===== config.mk =====
export PLATFORM = asap7
export DESIGN_NAME = iot_alu_seq
export DESIGN_NICKNAME = d
export VERILOG_FILES = /design/src/rtl/iot_alu_pkg.sv /design/src/rtl/iot_mul_iter.sv /design/src/rtl/iot_alu_seq.sv
export SDC_FILE = /design/constraint.sdc
export NUM_CORES = 1
export LEC_CHECK = 0
export ABC_AREA = 0
export BUFFER_PORTS_ARGS = -buffer_cell BUFx2_ASAP7_75t_R
export CAP_MARGIN = 15
export CORE_MARGIN = 1
export CORE_UTILIZATION = 55
export CORNER = BC
export CTS_BUF_LIST = BUFx16f_ASAP7_75t_R
export CTS_CLUSTER_DIAMETER = 5
export DETAILED_ROUTE_END_ITERATION = 10
export PLACE_DENSITY_LB_ADDON = 0.1
export REMOVE_ABC_BUFFERS = 1
export SLEW_MARGIN = 25
export SYNTH_ARGS = -nofsm -noshare
export SYNTH_HDL_FRONTEND = slang
export SYNTH_SLANG_ARGS = --single-unit

===== constraint.sdc =====
# times in ps, capacitances in fF
create_clock -name clk -period 554 [get_ports clk]
set_clock_uncertainty 20 [all_clocks]
set_input_delay 138.5 -clock clk [delete_from_list [all_inputs] [get_ports clk]]
set_output_delay 138.5 -clock clk [all_outputs]
set_load 2 [all_outputs]

===== src/rtl/iot_alu_pkg.sv =====
// Shared opcodes, FSM states and flag bundle for the sequential IoT ALU.
// Optional macro: IOT_ALU_ACC_SAT_EN (signed saturating MAC accumulator).
package iot_alu_pkg;

   localparam logic [3:0] OP_ADD    = 4'h0;
   localparam logic [3:0] OP_SUB    = 4'h1;
   localparam logic [3:0] OP_AND    = 4'h2;
   localparam logic [3:0] OP_OR     = 4'h3;
   localparam logic [3:0] OP_SLT    = 4'h4;
   localparam logic [3:0] OP_MAC    = 4'h5;
   localparam logic [3:0] OP_ANDN   = 4'h6;
   localparam logic [3:0] OP_ORN    = 4'h7;
   localparam logic [3:0] OP_SLEEP  = 4'h8;
   localparam logic [3:0] OP_WAKE   = 4'h9;
   localparam logic [3:0] OP_MUL    = 4'hA;
   localparam logic [3:0] OP_CLRACC = 4'hB;

   typedef enum logic [1:0] {
      ST_IDLE  = 2'd0,
      ST_BUSY  = 2'd1,
      ST_SLEEP = 2'd2
   } state_t;

   typedef struct packed {
      logic zero;
      logic negative;
      logic carry;
      logic overflow;
   } alu_flags_t;

   function automatic logic is_mul_op(input logic [3:0] op);
      return (op == OP_MUL) || (op == OP_MAC);
   endfunction

endpackage


===== src/rtl/iot_mul_iter.sv =====
// Iterative shift-add multiplier, MUL_BPC multiplier bits per cycle.
// done is held until the cycle after it is seen, then the unit idles.
module iot_mul_iter
   import iot_alu_pkg::*;
#(
   parameter int WIDTH   = 32,
   parameter int MUL_BPC = 1
) (
   input  logic             clk,
   input  logic             rst_n,
   input  logic             start,
   input  logic [WIDTH-1:0] a,
   input  logic [WIDTH-1:0] b,
   output logic             done,
   output logic [WIDTH-1:0] product
);

   localparam int STEPS = WIDTH / MUL_BPC;
   localparam int CW    = $clog2(STEPS + 1);

   logic             busy;
   logic [CW-1:0]    cnt;
   logic [WIDTH-1:0] mcand;
   logic [WIDTH-1:0] mplier;
   logic [WIDTH-1:0] acc_p;
   logic [WIDTH-1:0] digit;
   logic [WIDTH-1:0] partial;

   assign digit   = WIDTH'(mplier[MUL_BPC-1:0]);
   assign partial = mcand * digit;
   assign done    = busy && (cnt == CW'(STEPS));
   assign product = acc_p;

   always_ff @(posedge clk or negedge rst_n) begin
      if (!rst_n) begin
         busy   <= 1'b0;
         cnt    <= '0;
         mcand  <= '0;
         mplier <= '0;
         acc_p  <= '0;
      end else if (start) begin
         busy   <= 1'b1;
         cnt    <= '0;
         mcand  <= a;
         mplier <= b;
         acc_p  <= '0;
      end else if (done) begin
         busy   <= 1'b0;
      end else if (busy) begin
         acc_p  <= acc_p + partial;
         mcand  <= mcand << MUL_BPC;
         mplier <= mplier >> MUL_BPC;
         cnt    <= cnt + CW'(1);
      end
   end

endmodule


===== src/rtl/iot_alu_seq.sv =====
// Sequential IoT ALU: valid/ready handshakes, iterative MUL/MAC, SLEEP/WAKE.
// Optional macro: IOT_ALU_ACC_SAT_EN (signed saturating MAC accumulator).
module iot_alu_seq
   import iot_alu_pkg::*;
#(
   parameter int WIDTH   = 32,
   parameter int MUL_BPC = 1
) (
   input  logic             clk,
   input  logic             rst_n,
   input  logic             in_valid,
   output logic             in_ready,
   input  logic [3:0]       op,
   input  logic [WIDTH-1:0] a,
   input  logic [WIDTH-1:0] b,
   output logic             out_valid,
   input  logic             out_ready,
   output logic [WIDTH-1:0] result,
   output logic             zero,
   output logic             negative,
   output logic             carry,
   output logic             overflow,
   output logic             sleeping
);

   localparam int MSB = WIDTH - 1;

   state_t           state;
   logic             sleep_pend;
   logic [3:0]       op_q;
   logic [WIDTH-1:0] acc;
   alu_flags_t       flags_q;

   logic             fire_in;
   logic             fire_out;
   logic             mul_start;
   logic             mul_done;
   logic [WIDTH-1:0] prod;

   logic             sub;
   logic [WIDTH-1:0] b_eff;
   logic [WIDTH:0]   sum;
   logic [WIDTH-1:0] alu_res;
   alu_flags_t       alu_flags;

   logic [WIDTH-1:0] mac_acc;
   logic             mac_ovf;
   logic [WIDTH-1:0] busy_res;
   alu_flags_t       busy_flags;

   assign zero     = flags_q.zero;
   assign negative = flags_q.negative;
   assign carry    = flags_q.carry;
   assign overflow = flags_q.overflow;

   // A pending SLEEP result blocks new work until it is consumed.
   always_comb begin
      in_ready = 1'b0;
      case (state)
         ST_IDLE:  in_ready = !sleep_pend && (!out_valid || out_ready);
         ST_SLEEP: in_ready = 1'b1;
         default:  in_ready = 1'b0;
      endcase
   end

   assign fire_in   = in_valid && in_ready;
   assign fire_out  = out_valid && out_ready;
   assign mul_start = fire_in && (state == ST_IDLE) && is_mul_op(op);

   iot_mul_iter #(
      .WIDTH   (WIDTH),
      .MUL_BPC (MUL_BPC)
   ) u_mul (
      .clk     (clk),
      .rst_n   (rst_n),
      .start   (mul_start),
      .a       (a),
      .b       (b),
      .done    (mul_done),
      .product (prod)
   );

   assign sub   = (op == OP_SUB);
   assign b_eff = sub ? ~b : b;
   assign sum   = {1'b0, a} + {1'b0, b_eff} + {{WIDTH{1'b0}}, sub};

   always_comb begin
      alu_res   = '0;
      alu_flags = '0;
      case (op)
         OP_ADD, OP_SUB: begin
            alu_res         = sum[MSB:0];
            alu_flags.carry = sum[WIDTH];
            alu_flags.overflow = (sub ? (a[MSB] != b[MSB])
                                      : (a[MSB] == b[MSB]))
                                 && (sum[MSB] != a[MSB]);
         end
         OP_AND:  alu_res = a & b;
         OP_OR:   alu_res = a | b;
         OP_SLT:  alu_res = WIDTH'($signed(a) < $signed(b));
         OP_ANDN: alu_res = a & ~b;
         OP_ORN:  alu_res = a | ~b;
         OP_WAKE: alu_res = a;
         default: alu_res = '0;
      endcase
      alu_flags.zero     = (alu_res == '0);
      alu_flags.negative = alu_res[MSB];
   end

`ifdef IOT_ALU_ACC_SAT_EN
   logic [WIDTH:0] ssum;

   assign ssum = {acc[MSB], acc} + {prod[MSB], prod};

   always_comb begin
      mac_acc = ssum[MSB:0];
      mac_ovf = 1'b0;
      if (ssum[WIDTH] != ssum[MSB]) begin
         mac_ovf = 1'b1;
         mac_acc = ssum[WIDTH] ? {1'b1, {MSB{1'b0}}}
                               : {1'b0, {MSB{1'b1}}};
      end
   end
`else
   assign mac_acc = acc + prod;
   assign mac_ovf = 1'b0;
`endif

   always_comb begin
      busy_res            = (op_q == OP_MAC) ? mac_acc : prod;
      busy_flags          = '0;
      busy_flags.zero     = (busy_res == '0);
      busy_flags.negative = busy_res[MSB];
      busy_flags.overflow = (op_q == OP_MAC) && mac_ovf;
   end

   always_ff @(posedge clk or negedge rst_n) begin
      if (!rst_n) begin
         state      <= ST_IDLE;
         sleep_pend <= 1'b0;
         op_q       <= '0;
         acc        <= '0;
         result     <= '0;
         flags_q    <= '0;
         out_valid  <= 1'b0;
         sleeping   <= 1'b0;
      end else begin
         case (state)
            ST_IDLE: begin
               if (fire_out) begin
                  out_valid <= 1'b0;
                  if (sleep_pend) begin
                     state      <= ST_SLEEP;
                     sleeping   <= 1'b1;
                     sleep_pend <= 1'b0;
                  end
               end
               if (fire_in) begin
                  if (is_mul_op(op)) begin
                     state <= ST_BUSY;
                     op_q  <= op;
                  end else begin
                     result     <= alu_res;
                     flags_q    <= alu_flags;
                     out_valid  <= 1'b1;
                     sleep_pend <= (op == OP_SLEEP);
                     if (op == OP_CLRACC)
                        acc <= '0;
                  end
               end
            end
            ST_BUSY: begin
               if (mul_done) begin
                  result    <= busy_res;
                  flags_q   <= busy_flags;
                  out_valid <= 1'b1;
                  state     <= ST_IDLE;
                  if (op_q == OP_MAC)
                     acc <= mac_acc;
               end
            end
            ST_SLEEP: begin
               if (fire_in && (op == OP_WAKE)) begin
                  result    <= alu_res;
                  flags_q   <= alu_flags;
                  out_valid <= 1'b1;
                  state     <= ST_IDLE;
                  sleeping  <= 1'b0;
               end
            end
            default: state <= ST_IDLE;
         endcase
      end
   end

endmodule


==> metrics, run 1 <==
Synth Cell Area=slightly above 300 µm²; post-route setup slack=45.3 ps; CP Buf/Inv Count=2; outcome=finished, final reports clean; Detail Route Antenna Nets=0; fmax=approximately 2000 MHz; die width=approximately 26 µm; Adder-Cell Fraction of Synth Area=around 4.1%; most frequent CP cell=AND5x1; post-synthesis simple-gate area fraction=a little over a fifth; hold depth=1; Clk Latency, worst-skew pair=~55 ps; io pins=roughly 110; async set-or-reset flop fraction in the synthesized netlist=100%; family with the most delay on the worst path=simple AND/OR/NAND/NOR gates; Post CTS Setup Buffer Count=0; PortBufs=between 100 and 150; Worst Tran Pin Value=between 200 and 250 ps; die height=approximately 26 µm; core box area=approximately 540 µm²; Leak=approximately 200 nW; Initial DRC Count=~670; synth-to-layout area growth=7.04%; CTS Buf Count=17; Cell Area, Placed=roughly 320 µm²; largest net degree at the start of global routing=65; sequential share of the synthesized area=22.3%; post-synthesis compound-gate area fraction=28.2%; DRC viols=0; VDD IR max=0.00511 V; nature of the critical path startpoint=input port; fin crit share=about nine tenths; H-tree depth=4; WL final=slightly above 7 mm; RSZ-0062 raised after global routing=no; endpoint arrival time on the critical path=roughly 520 ps; largest family of logic cells by synthesized area=compound AO/OA/AOI/OAI gates; CP endpoint kind=flop; worst-path maximum fanout=3; Resized Gates After CTS=0; CP required=roughly 570 ps; setup TNS=0 ps; post-DP HPWL=roughly 5.6 mm; GRT Total Usage=between 10% and 20%; CTS sink cnt=about 180; clock tree root buffer cell=BUFx16f; min Tclk post-route=between 500 and 600 ps; GRT overflow=0; cells after synthesis=between 2,000 and 2,500; Hold Buf Count CTS=0; cells along the critical path=BUFx2, INVx1, AND3x2, XNOR2x2, FAx1, XNOR2x2, XNOR2x1, AO222x2, AOI211x1, AND5x1, AND5x1, AND5x1, AND4x1, AND5x1, AND4x1, AO221x2; Netlist cell types=51; vias in the first global route=20,500; # nets final=2,678; first-pass GRT wire length=approximately 11 mm; initial core utilization=55.9%; CTS Buffer Depth=2; Synth Area per Inst=between 0.1 and 0.15 µm²; Final Slew Violations=0; P per Cell Area=~18,000 mW/mm²; final RePlAce weighted congestion=0.586; clk slew on worst S/H paths=~11 ps; Fin Hold WS=around 19 ps; max cap viols=0; fin area=~330 µm²; critical path class=input port to flop; flops & latches, synth=between 150 and 200; num rows=between 80 and 90; worst stage delay on the critical path=between 30 and 40 ps; endpoints failing hold=0; die area=approximately 650 µm²; WP depth=16; first-pass iteration count of the detailed router=4; final-report setup violation count=0; slowest CP cell=AO222x2; max_slew headroom=between 20 and 25%; CTS tree=done; Post-Place Setup Slack=-3.86 ps; yosys warns=1; Routed WL per cell=about 2.6 µm; XOR/XNOR Fraction of Synth Area=about 16%; share of layout cells above drive strength 1=a little over two fifths; FF-to-FF path depth=15; Hold/Removal Path Class=flop to flop; via count=~24,000; Most used DFF post-synth=DFFASRHQNx1; n_diodes=0; vias per cell=approximately 8.4
## cells in the final DEF (no fill, tap or decap), types with 88 or more instances in the layout
cell         instances
NAND2x1            196
OA211x2            133
DFFASRHQNx1        179
BUFx3               96
XOR2x2              99
INVx1              207
TIEHIx1            179
MAJx2               88
XNOR2x2            188
AND2x2             100
AO21x1             197
BUFx2              109
## metrics by stage
stage / power [mW] / utilization, % / instances
after detailed placement: 5.33 / 58.5 / 2755
final: 5.89 / 59.8 / 2787
after global placement: 5.29 / 58.4 / 2753
after global routing: 6.07 / 59.8 / 2787
after floorplan: 4.84 / - / 2365
after CTS: 5.87 / 59.8 / 2787
## cell type report
cell class              count  area, µm²
fillers                  2982        219
multi-input cells        1800        210
flip-flops and latches    179       67.9
repair buffers            218       18.3
inverters                 207       9.07
tie cells                 179       7.83
clock buffers              17       5.45
well taps                 172       5.02
clock inverters            15       1.92
## synth_stat cells (12+ instances only)
cell,n,area (µm²)
INVx1,206,9.01
BUFx2,201,14.7
AO21x1,197,17.2
NAND2x1,197,17.2
XNOR2x2,188,30.2
DFFASRHQNx1,179,67.9
OA211x2,133,15.5
AND2x2,100,8.75
XOR2x2,99,15.9
MAJx2,88,11.5
OA21x2,85,8.68
OR2x2,79,6.91
NOR2x1,64,5.60
AOI21x1,63,7.35
AND3x1,62,5.42
OR3x1,56,4.90
OAI21x1,50,5.83
AO32x1,47,5.48
AND4x1,43,4.39
OAI22x1,30,4.37
OR4x1,25,2.55
AND5x1,20,2.33
AO31x2,19,4.43
OR5x1,19,2.22
AO22x1,16,2.10
AOI22x1,13,1.90
BUFx3,13,1.14
AOI211x1,12,2.10
NAND3x1,12,1.92
OA31x2,12,2.62
XNOR2x1,12,2.10
## worst reg2reg max path: cells and delay by family, from the launching register on
family	cells	stage delay (ps)
simple gates	7	187
compound gates	5	118
flops	1	64
fa+ha+maj	2	59
xor+xnor	1	25
## path summary, 6_finish.rpt
kind	start	endpoint	slack [ps]
max	op[1]	zero	45
min	result[1]	result[1]	19
max reg2reg	u_mul.product[0]	zero	68
min reg2reg	result[1]	result[1]	19
max in group asynchronous	rst_n	acc[26]	332
min in group asynchronous	rst_n	u_mul.cnt[3]	84
## state kept, by name, summed over array words and instances, names as in the netlist, 2 cells and up
register,cells
u_mul.cnt,6
state,2
op_q,4
u_mul.mcand,32
u_mul.mplier,32
result,32
u_mul.product,32
acc,32
## kinds of logic after synthesis
| kind of cell | after synthesis |
|---|---|
| buffers and inverters | 431 |
| other | 1 |
| xor gates and xnor gates | 299 |
| and+or+nand+nor | 685 |
| adders and majority gates | 92 |
| AOI/OAI and AO/OA | 724 |
| DFF | 179 |
## power breakdown
part / switching [mW] / internal, mW / total, mW
combinational: 1.80 / 2.30 / 4.09
sequential: 0.414 / 0.852 / 1.27
clock: 0.234 / 0.297 / 0.531
## per-layer routing
| metal | wire, µm | vias up | GRT usage (%) | part of all wire (%) |
|---|---|---|---|---|
| M5 | 152 | 2 | 2.43 | 2.1 |
| M6 | 0 | 2 | 0 | 0 |
| M3 | 3530 | 1401 | 26.5 | 49 |
| M4 | 633 | 132 | 2.42 | 8.8 |
| M1 | - | 8608 | - | - |
| M2 | 2850 | 13400 | 32.6 | 40 |
| M7 | 0 | - | 0 | 0 |
Note: power is estimated with default switching activity, not from simulation.
==> run 2: changes to the inputs <==
Settings changed: REMOVE_ABC_BUFFERS 1 to not set, SYNTH_HIERARCHICAL set to 1, SYNTH_MINIMUM_KEEP_SIZE set to 0.
==> metrics, run 2 <==
post-route setup slack=48.5 ps (+3.21 ps); cells after synthesis=2,588 (+7.3%); most frequent CP cell=BUFx6f; first-pass GRT wire length=13.1 mm (+20%); flops & latches, synth=179 (unchanged); first-pass iteration count of the detailed router=4 (unchanged); P per Cell Area=18,400 mW/mm² (+1.4%); initial core utilization=55.4% (-0.50 points); CTS Buffer Depth=2 (unchanged); synth top area cells=DFFASRHQNx1 (21%), XNOR2x2 (9.2%), AO21x1 (6.4%); PortBufs=110 (unchanged); synth-to-layout area growth=6.12%; cells along the critical path=BUFx2, BUFx6f, AND3x2, BUFx6f, BUFx6f, BUFx6f, XNOR2x2, BUFx3, AND2x2, AO221x1, AO21x1, OA211x2, OR3x1, AO211x2, OR5x1, OA31x2, OAI21x1; Post CTS Setup Buffer Count=0 (unchanged); leading area contributor after synthesis=DFFASRHQNx1; RSZ-0062 raised after global routing=no; yosys warns=33 (+32); die height=26.1 µm (+2.5%); H-tree depth=4 (unchanged); num rows=89 (+3.5%); multi-input logic area=225 µm² (+7.1%); critical path class=input port to flop; fill count=3,164 (+6.1%); final RePlAce weighted congestion=0.652 (+11%); CP required=568 ps (-3 ps); M4 WL=1.04 mm (+64%); VDD IR max=0.00565 V (+11%); Routed WL per cell=3.04 µm (+18%); Leak=208 nW (+2.3%); WL final=8.93 mm (+25%); die width=26.1 µm (+2.5%); Synth Cell Area=320 µm² (+5.4%); top routing layer in use=M5; PnR Total Power=6.24 mW (+6.0%); die area=683 µm² (+5.0%); clk slew on worst S/H paths=11 ps (about the same); Final Slew Violations=0 (unchanged); Hold/Removal Path Class=flop to flop; Most used DFF post-synth=DFFASRHQNx1; Clk Latency, worst-skew pair=52 ps (-3 ps); n_diodes=0 (unchanged); Synth Area per Inst=0.124 µm² (-1.8%); slowest CP cell=OR5x1; share of layout cells above drive strength 1=37.8% (-3.9 points); commonest cells after routing, fill and taps aside=INVx1 (246), AO21x1 (233), XNOR2x2 (184); via count=26,500 (+13%); DRC viols=0 (unchanged); io pins=111 (unchanged); Critical Path Start=op[0]; fin crit share=91.2% (-0.58 points); # nets final=2,819 (+5.3%); min Tclk post-route=506 ps (-3.21 ps); endpoints failing hold=0 (unchanged); Resized Gates After CTS=0 (unchanged); CTS sink cnt=179 (unchanged); max_slew headroom=27.5% (+4.4 points); nature of the critical path startpoint=input port; Reg area=67.9 µm² (unchanged); M2 WL=2.99 mm (+4.9%); commonest non-fill, non-tap cell in the layout=INVx1; top post-synthesis cells by count=INVx1 (248), AO21x1 (233), BUFx2 (195); vias per cell=9.04 (+7.1%); GRT Total Usage=15.5% (+2.3 points); GRT overflow=0 (unchanged); outcome=finished, final reports clean; Reg-to-Reg Start=u_mul/product[0]; final-report setup violation count=0 (unchanged); Post-Place Setup Slack=3.44 ps (+7.30 ps); worst-path maximum fanout=34 (+31); Yosys top cell area share=21.2% (-1.1 points); Netlist cell types=48 (-5.9%); largest net degree at the start of global routing=89 (+37%); post-DP HPWL=6.85 mm (+23%); Worst Tran Pin Value=232 ps (-14.0 ps); clock tree root buffer cell=BUFx16f; Hold Buf Count CTS=0 (unchanged); vias in the first global route=22,700 (+11%); sequential share of the synthesized area=21.2% (-1.1 points); Initial DRC Count=786 (+18%); max cap viols=0 (unchanged); worst stage delay on the critical path=34 ps (about the same); async set-or-reset flop fraction in the synthesized netlist=100% (unchanged); min-delay src=acc[31]; endpoint arrival time on the critical path=519 ps (-6 ps); core box area=579 µm² (+6.3%); CTS tree=done; most common cell in the netlist=INVx1; CP endpoint kind=flop; M3 wire len=4.57 mm (+30%); CTS Buf Count=17 (unchanged); fmax=1980 MHz (+0.63%); Detail Route Antenna Nets=0 (unchanged)
==> run 2: cell families (layout without fill, tap and decap cells) <==
family / Yosys count / after routing / share of synthesized area, %
xor gates and xnor gates: 256 / 256 / 12.8
buffers and inverters: 470 / 462 / 8.68
and+or+nand+nor: 816 / 816 / 23.8
DFF: 179 / 179 / 21.2
other: 2 / 179 / 0.0273
adders and majority gates: 84 / 84 / 3.51
AOI/OAI and AO/OA: 781 / 781 / 30.0
==> run 2: power breakdown <==
| group | leakage (nW) | internal, mW | switching, mW |
|---|---|---|---|
| clock | 6.93 | 0.305 | 0.254 |
| sequential | 20.8 | 0.816 | 0.356 |
| combinational | 181 | 2.34 | 2.17 |
| total | 208 | 3.46 | 2.78 |
==> run 2: per-stage QoR <==
step	hold slack, ps	instances	setup TNS (ps)	utilization [%]	cell area (µm²)
after floorplan	18.8	2765	-17.9	-	328
after global placement	20.0	2903	0	57.3	332
after detailed placement	20.2	2903	0	57.3	332
after CTS	20.4	2935	0	58.8	340
after global routing	21.2	2935	0	58.8	340
final	20.6	2935	0	58.8	340
==> run 2: layout make-up <==
cell class / instances / area share, %
Tie cell: 179 / 2.30
Inverter: 251 / 3.25
Multi-Input combinational cell: 1937 / 66.1
Tap cell: 178 / 1.53
Sequential cell: 179 / 20.0
Clock inverter: 15 / 0.849
Clock buffer: 17 / 1.60
Timing Repair Buffer: 179 / 4.40
==> run 2: final timing paths <==
kind	to	slack, ps	cells after the start
setup / recovery	zero	48	17
hold / removal	acc[31]	21	1
setup reg to reg	zero	65	15
hold reg to reg	acc[31]	21	1
max in group asynchronous	out_valid	327	2
min in group asynchronous	u_mul/cnt[2]	73	1
==> run 2: layer usage <==
metal / vias up / GRT usage [%]
M7: - / 0
M6: 0 / 0
M5: 0 / 4.19
M4: 205 / 3.20
M3: 2071 / 32.9
M2: 14900 / 34.8
M1: 9394 / -
==> run 2: worst max-delay path, delay by kind of cell <==
kind / cells / cell delay, ps
compound gates: 6 / 109
xor+xnor: 1 / 29
buf+inv: 6 / 113
simple gates: 4 / 107
==> run 3: changes to the inputs <==
Settings changed: ABC_AREA 0 to 1.
==> metrics, run 3 <==
PortBufs=110 (unchanged); Reg area=67.9 µm² (unchanged); PnR Total Power=3.10 mW (-50%); Leak=188 nW (-9.6%); die area=643 µm² (-6.0%); Reg-to-Reg Start=u_mul/product[0]; CTS sink cnt=179 (unchanged); largest net degree at the start of global routing=76 (-15%); Resized Gates After CTS=0 (unchanged); flops & latches, synth=179 (unchanged); Hold Buf Count CTS=0 (unchanged); M3 wire len=3.96 mm (-13%); Detail Route Antenna Nets=0 (unchanged); CP required=574 ps (+6 ps); Seq pwr share=24.8% (+6.0 points); Final Slew Violations=0 (unchanged); min-delay src=acc[1]; commonest non-fill, non-tap cell in the layout=INVx1; sequential share of the synthesized area=22.6% (+1.5 points); Int Pwr=1.64 mW (-52%); via count=23,100 (-13%); Hold EP=acc[1]; nature of the critical path startpoint=input port; CTS Buf Count=17 (unchanged); Clk pwr share=16.4% (+7.5 points); Logic pwr share=58.8% (-14 points); vias per cell=7.66 (-15%); worst-path maximum fanout=6 (-82%); clock tree root buffer cell=BUFx16f; final RePlAce weighted congestion=0.644 (-1.2%); fill count=3,085 (-2.5%); n_diodes=0 (unchanged); reg-to-reg critical path endpoint=zero; VDD IR max=0.00351 V (-38%); Post-Place Setup Slack=51.1 ps (+47.6 ps); endpoints failing hold=0 (unchanged); DRC viols=0 (unchanged); setup TNS=0 ps (unchanged); critical path class=input port to flop; die width=25.3 µm (-3.0%); endpoint arrival time on the critical path=478 ps (-41 ps); P per Cell Area=9600 mW/mm² (-48%); M2 WL=2.73 mm (-8.6%); max cap viols=0 (unchanged); Post CTS Setup Buffer Count=0 (unchanged); first-pass GRT wire length=11.5 mm (-12%); final-report setup violation count=0 (unchanged); # nets final=2,905 (+3.1%); Fin Hold WS=18.6 ps (-1.98 ps); cells after synthesis=2,579 (-0.35%); synth top area cells=DFFASRHQNx1 (23%), XOR2x2 (8.6%), NAND2x1 (8.5%); top routing layer in use=M5; share of layout cells above drive strength 1=23.0% (-15 points); GRT overflow=0 (unchanged); Net Sw Power=1.45 mW (-48%); GRT Total Usage=14.4% (-1.1 points); M4 WL=769 µm (-26%); die height=25.3 µm (-3.0%); yosys warns=33 (unchanged); Netlist cell types=45 (-6.3%); CTS tree=done; io pins=111 (unchanged); H-tree depth=4 (unchanged); Initial DRC Count=462 (-41%); Synth Area per Inst=0.116 µm² (-6.1%); fin crit share=82.6% (-8.6 points); vias in the first global route=20,900 (-7.8%); FF-to-FF path depth=19 (+4); most common cell in the netlist=INVx1; outcome=finished, final reports clean; Cell Area, Placed=317 µm² (-4.6%); post-DP HPWL=6.28 mm (-8.3%); hold depth=1 (unchanged); synth-to-layout area growth=7.72%; num rows=86 (-3.4%); post-route setup slack=96.2 ps (+47.7 ps); Synth Cell Area=300 µm² (-6.4%); max_slew headroom=25.6% (-1.9 points); leading area contributor after synthesis=DFFASRHQNx1; Most used DFF post-synth=DFFASRHQNx1; Hold/Removal Path Class=flop to flop; fin area=323 µm² (-5.0%); commonest cells after routing, fill and taps aside=INVx1 (462), NAND2x1 (291), NOR2x1 (285); async set-or-reset flop fraction in the synthesized netlist=100% (unchanged); RSZ-0062 raised after global routing=no; Yosys top cell area share=22.6% (+1.5 points); top post-synthesis cells by count=INVx1 (461), NAND2x1 (291), NOR2x1 (285); setup slack, reg-to-reg=155 ps (+90 ps); min Tclk post-route=458 ps (-47.7 ps); core box area=540 µm² (-6.6%); switching part of the total power=46.9% (+2.4 points); Worst Tran Pin Value=238 ps (+6.10 ps); CP endpoint kind=flop; WL final=7.62 mm (-15%); fmax=2180 MHz (+10%); Clk Latency, worst-skew pair=53 ps (about the same); initial core utilization=55.5% (+0.11 points); CTS Buffer Depth=2 (unchanged); first-pass iteration count of the detailed router=5 (+1); Routed WL per cell=2.53 µm (-17%); multi-input logic area=204 µm² (-9.1%); clk slew on worst S/H paths=11 ps (about the same)
-- run 3: cell count changes after synthesis, moves of 128 or more --
cell,before,now
XNOR2x2,184,27
BUFx2,195,67
AOI21x1,40,184
OAI21x1,53,204
INVx1,248,461
NOR2x1,85,285
-- run 3: critical path, stage by stage --
cell and delay [ps]:
BUFx2 18, INVx1 12, NAND2x1 27, BUFx3 28
OAI21x1 9, NAND2x1 15, XOR2x2 33, NOR2x1 16
NAND2x1 23, NOR2x1 16, NAND2x2 16, NAND2x2 12
AOI21x1 11, XNOR2x2 26, OAI21x1 13, NOR2x1 15
NAND3x1 13, NOR2x1 11, AOI21x1 10, AOI21x1 7
-- run 3: final cells by class --
cell class	instances	share of cell area (%)
Clock inverter	13	0.280
Multi-Input combinational cell	1847	63.3
Timing Repair Buffer	138	3.38
Clock buffer	17	1.69
Tap cell	172	1.55
Inverter	468	6.38
Tie cell	179	2.42
Sequential cell	179	21.0
-- run 3: power groups by stage --
stage,clock (mW),combinational (mW),sequential (mW)
after floorplan,0,1.58,0.759
after global placement,0,1.79,0.772
after detailed placement,0,1.80,0.775
after CTS,0.512,1.81,0.767
after global routing,0.529,1.89,0.775
final,0.509,1.82,0.768
-- run 3: how the worst max path moves through the flow --
| stage | startpoint | end | slack (ps) | depth (start not counted) |
|---|---|---|---|---|
| floorplan | op[2] | zero | 64 | 19 |
| global placement | op[2] | result[30] | 58 | 15 |
| detailed placement | op[2] | result[23] | 51 | 15 |
| CTS | op[2] | result[19] | 104 | 15 |
| global route | op[3] | zero | 90 | 20 |
| finish | op[1] | zero | 96 | 20 |
-- run 3: kinds of logic (layout without fill, tap and decap cells) --
group	count (synthesis)	count (layout)	share of synthesized area [%]
compound gates	748	748	29.0
other cells	2	179	0.0292
flops	179	179	22.6
simple gates	886	886	27.9
fa+ha+maj	23	23	1.08
buf+inv	551	636	9.16
xor+xnor	190	190	10.2
-- run 3: stage by stage --
step           cells  util [%]
2_1_floorplan   2756         -
3_3_place_gp    2983      58.6
3_5_place_dp    2983      58.6
4_1_cts         3013      59.8
5_1_grt         3013      59.8
6_report        3013      59.8
-- run 3: per-layer routing --
metal	global-route usage, %	vias to the layer above
M7	0	-
M3	31.2	1468
M6	0	0
M1	-	8638
M5	2.45	0
M2	32.8	12800
M4	3.04	133
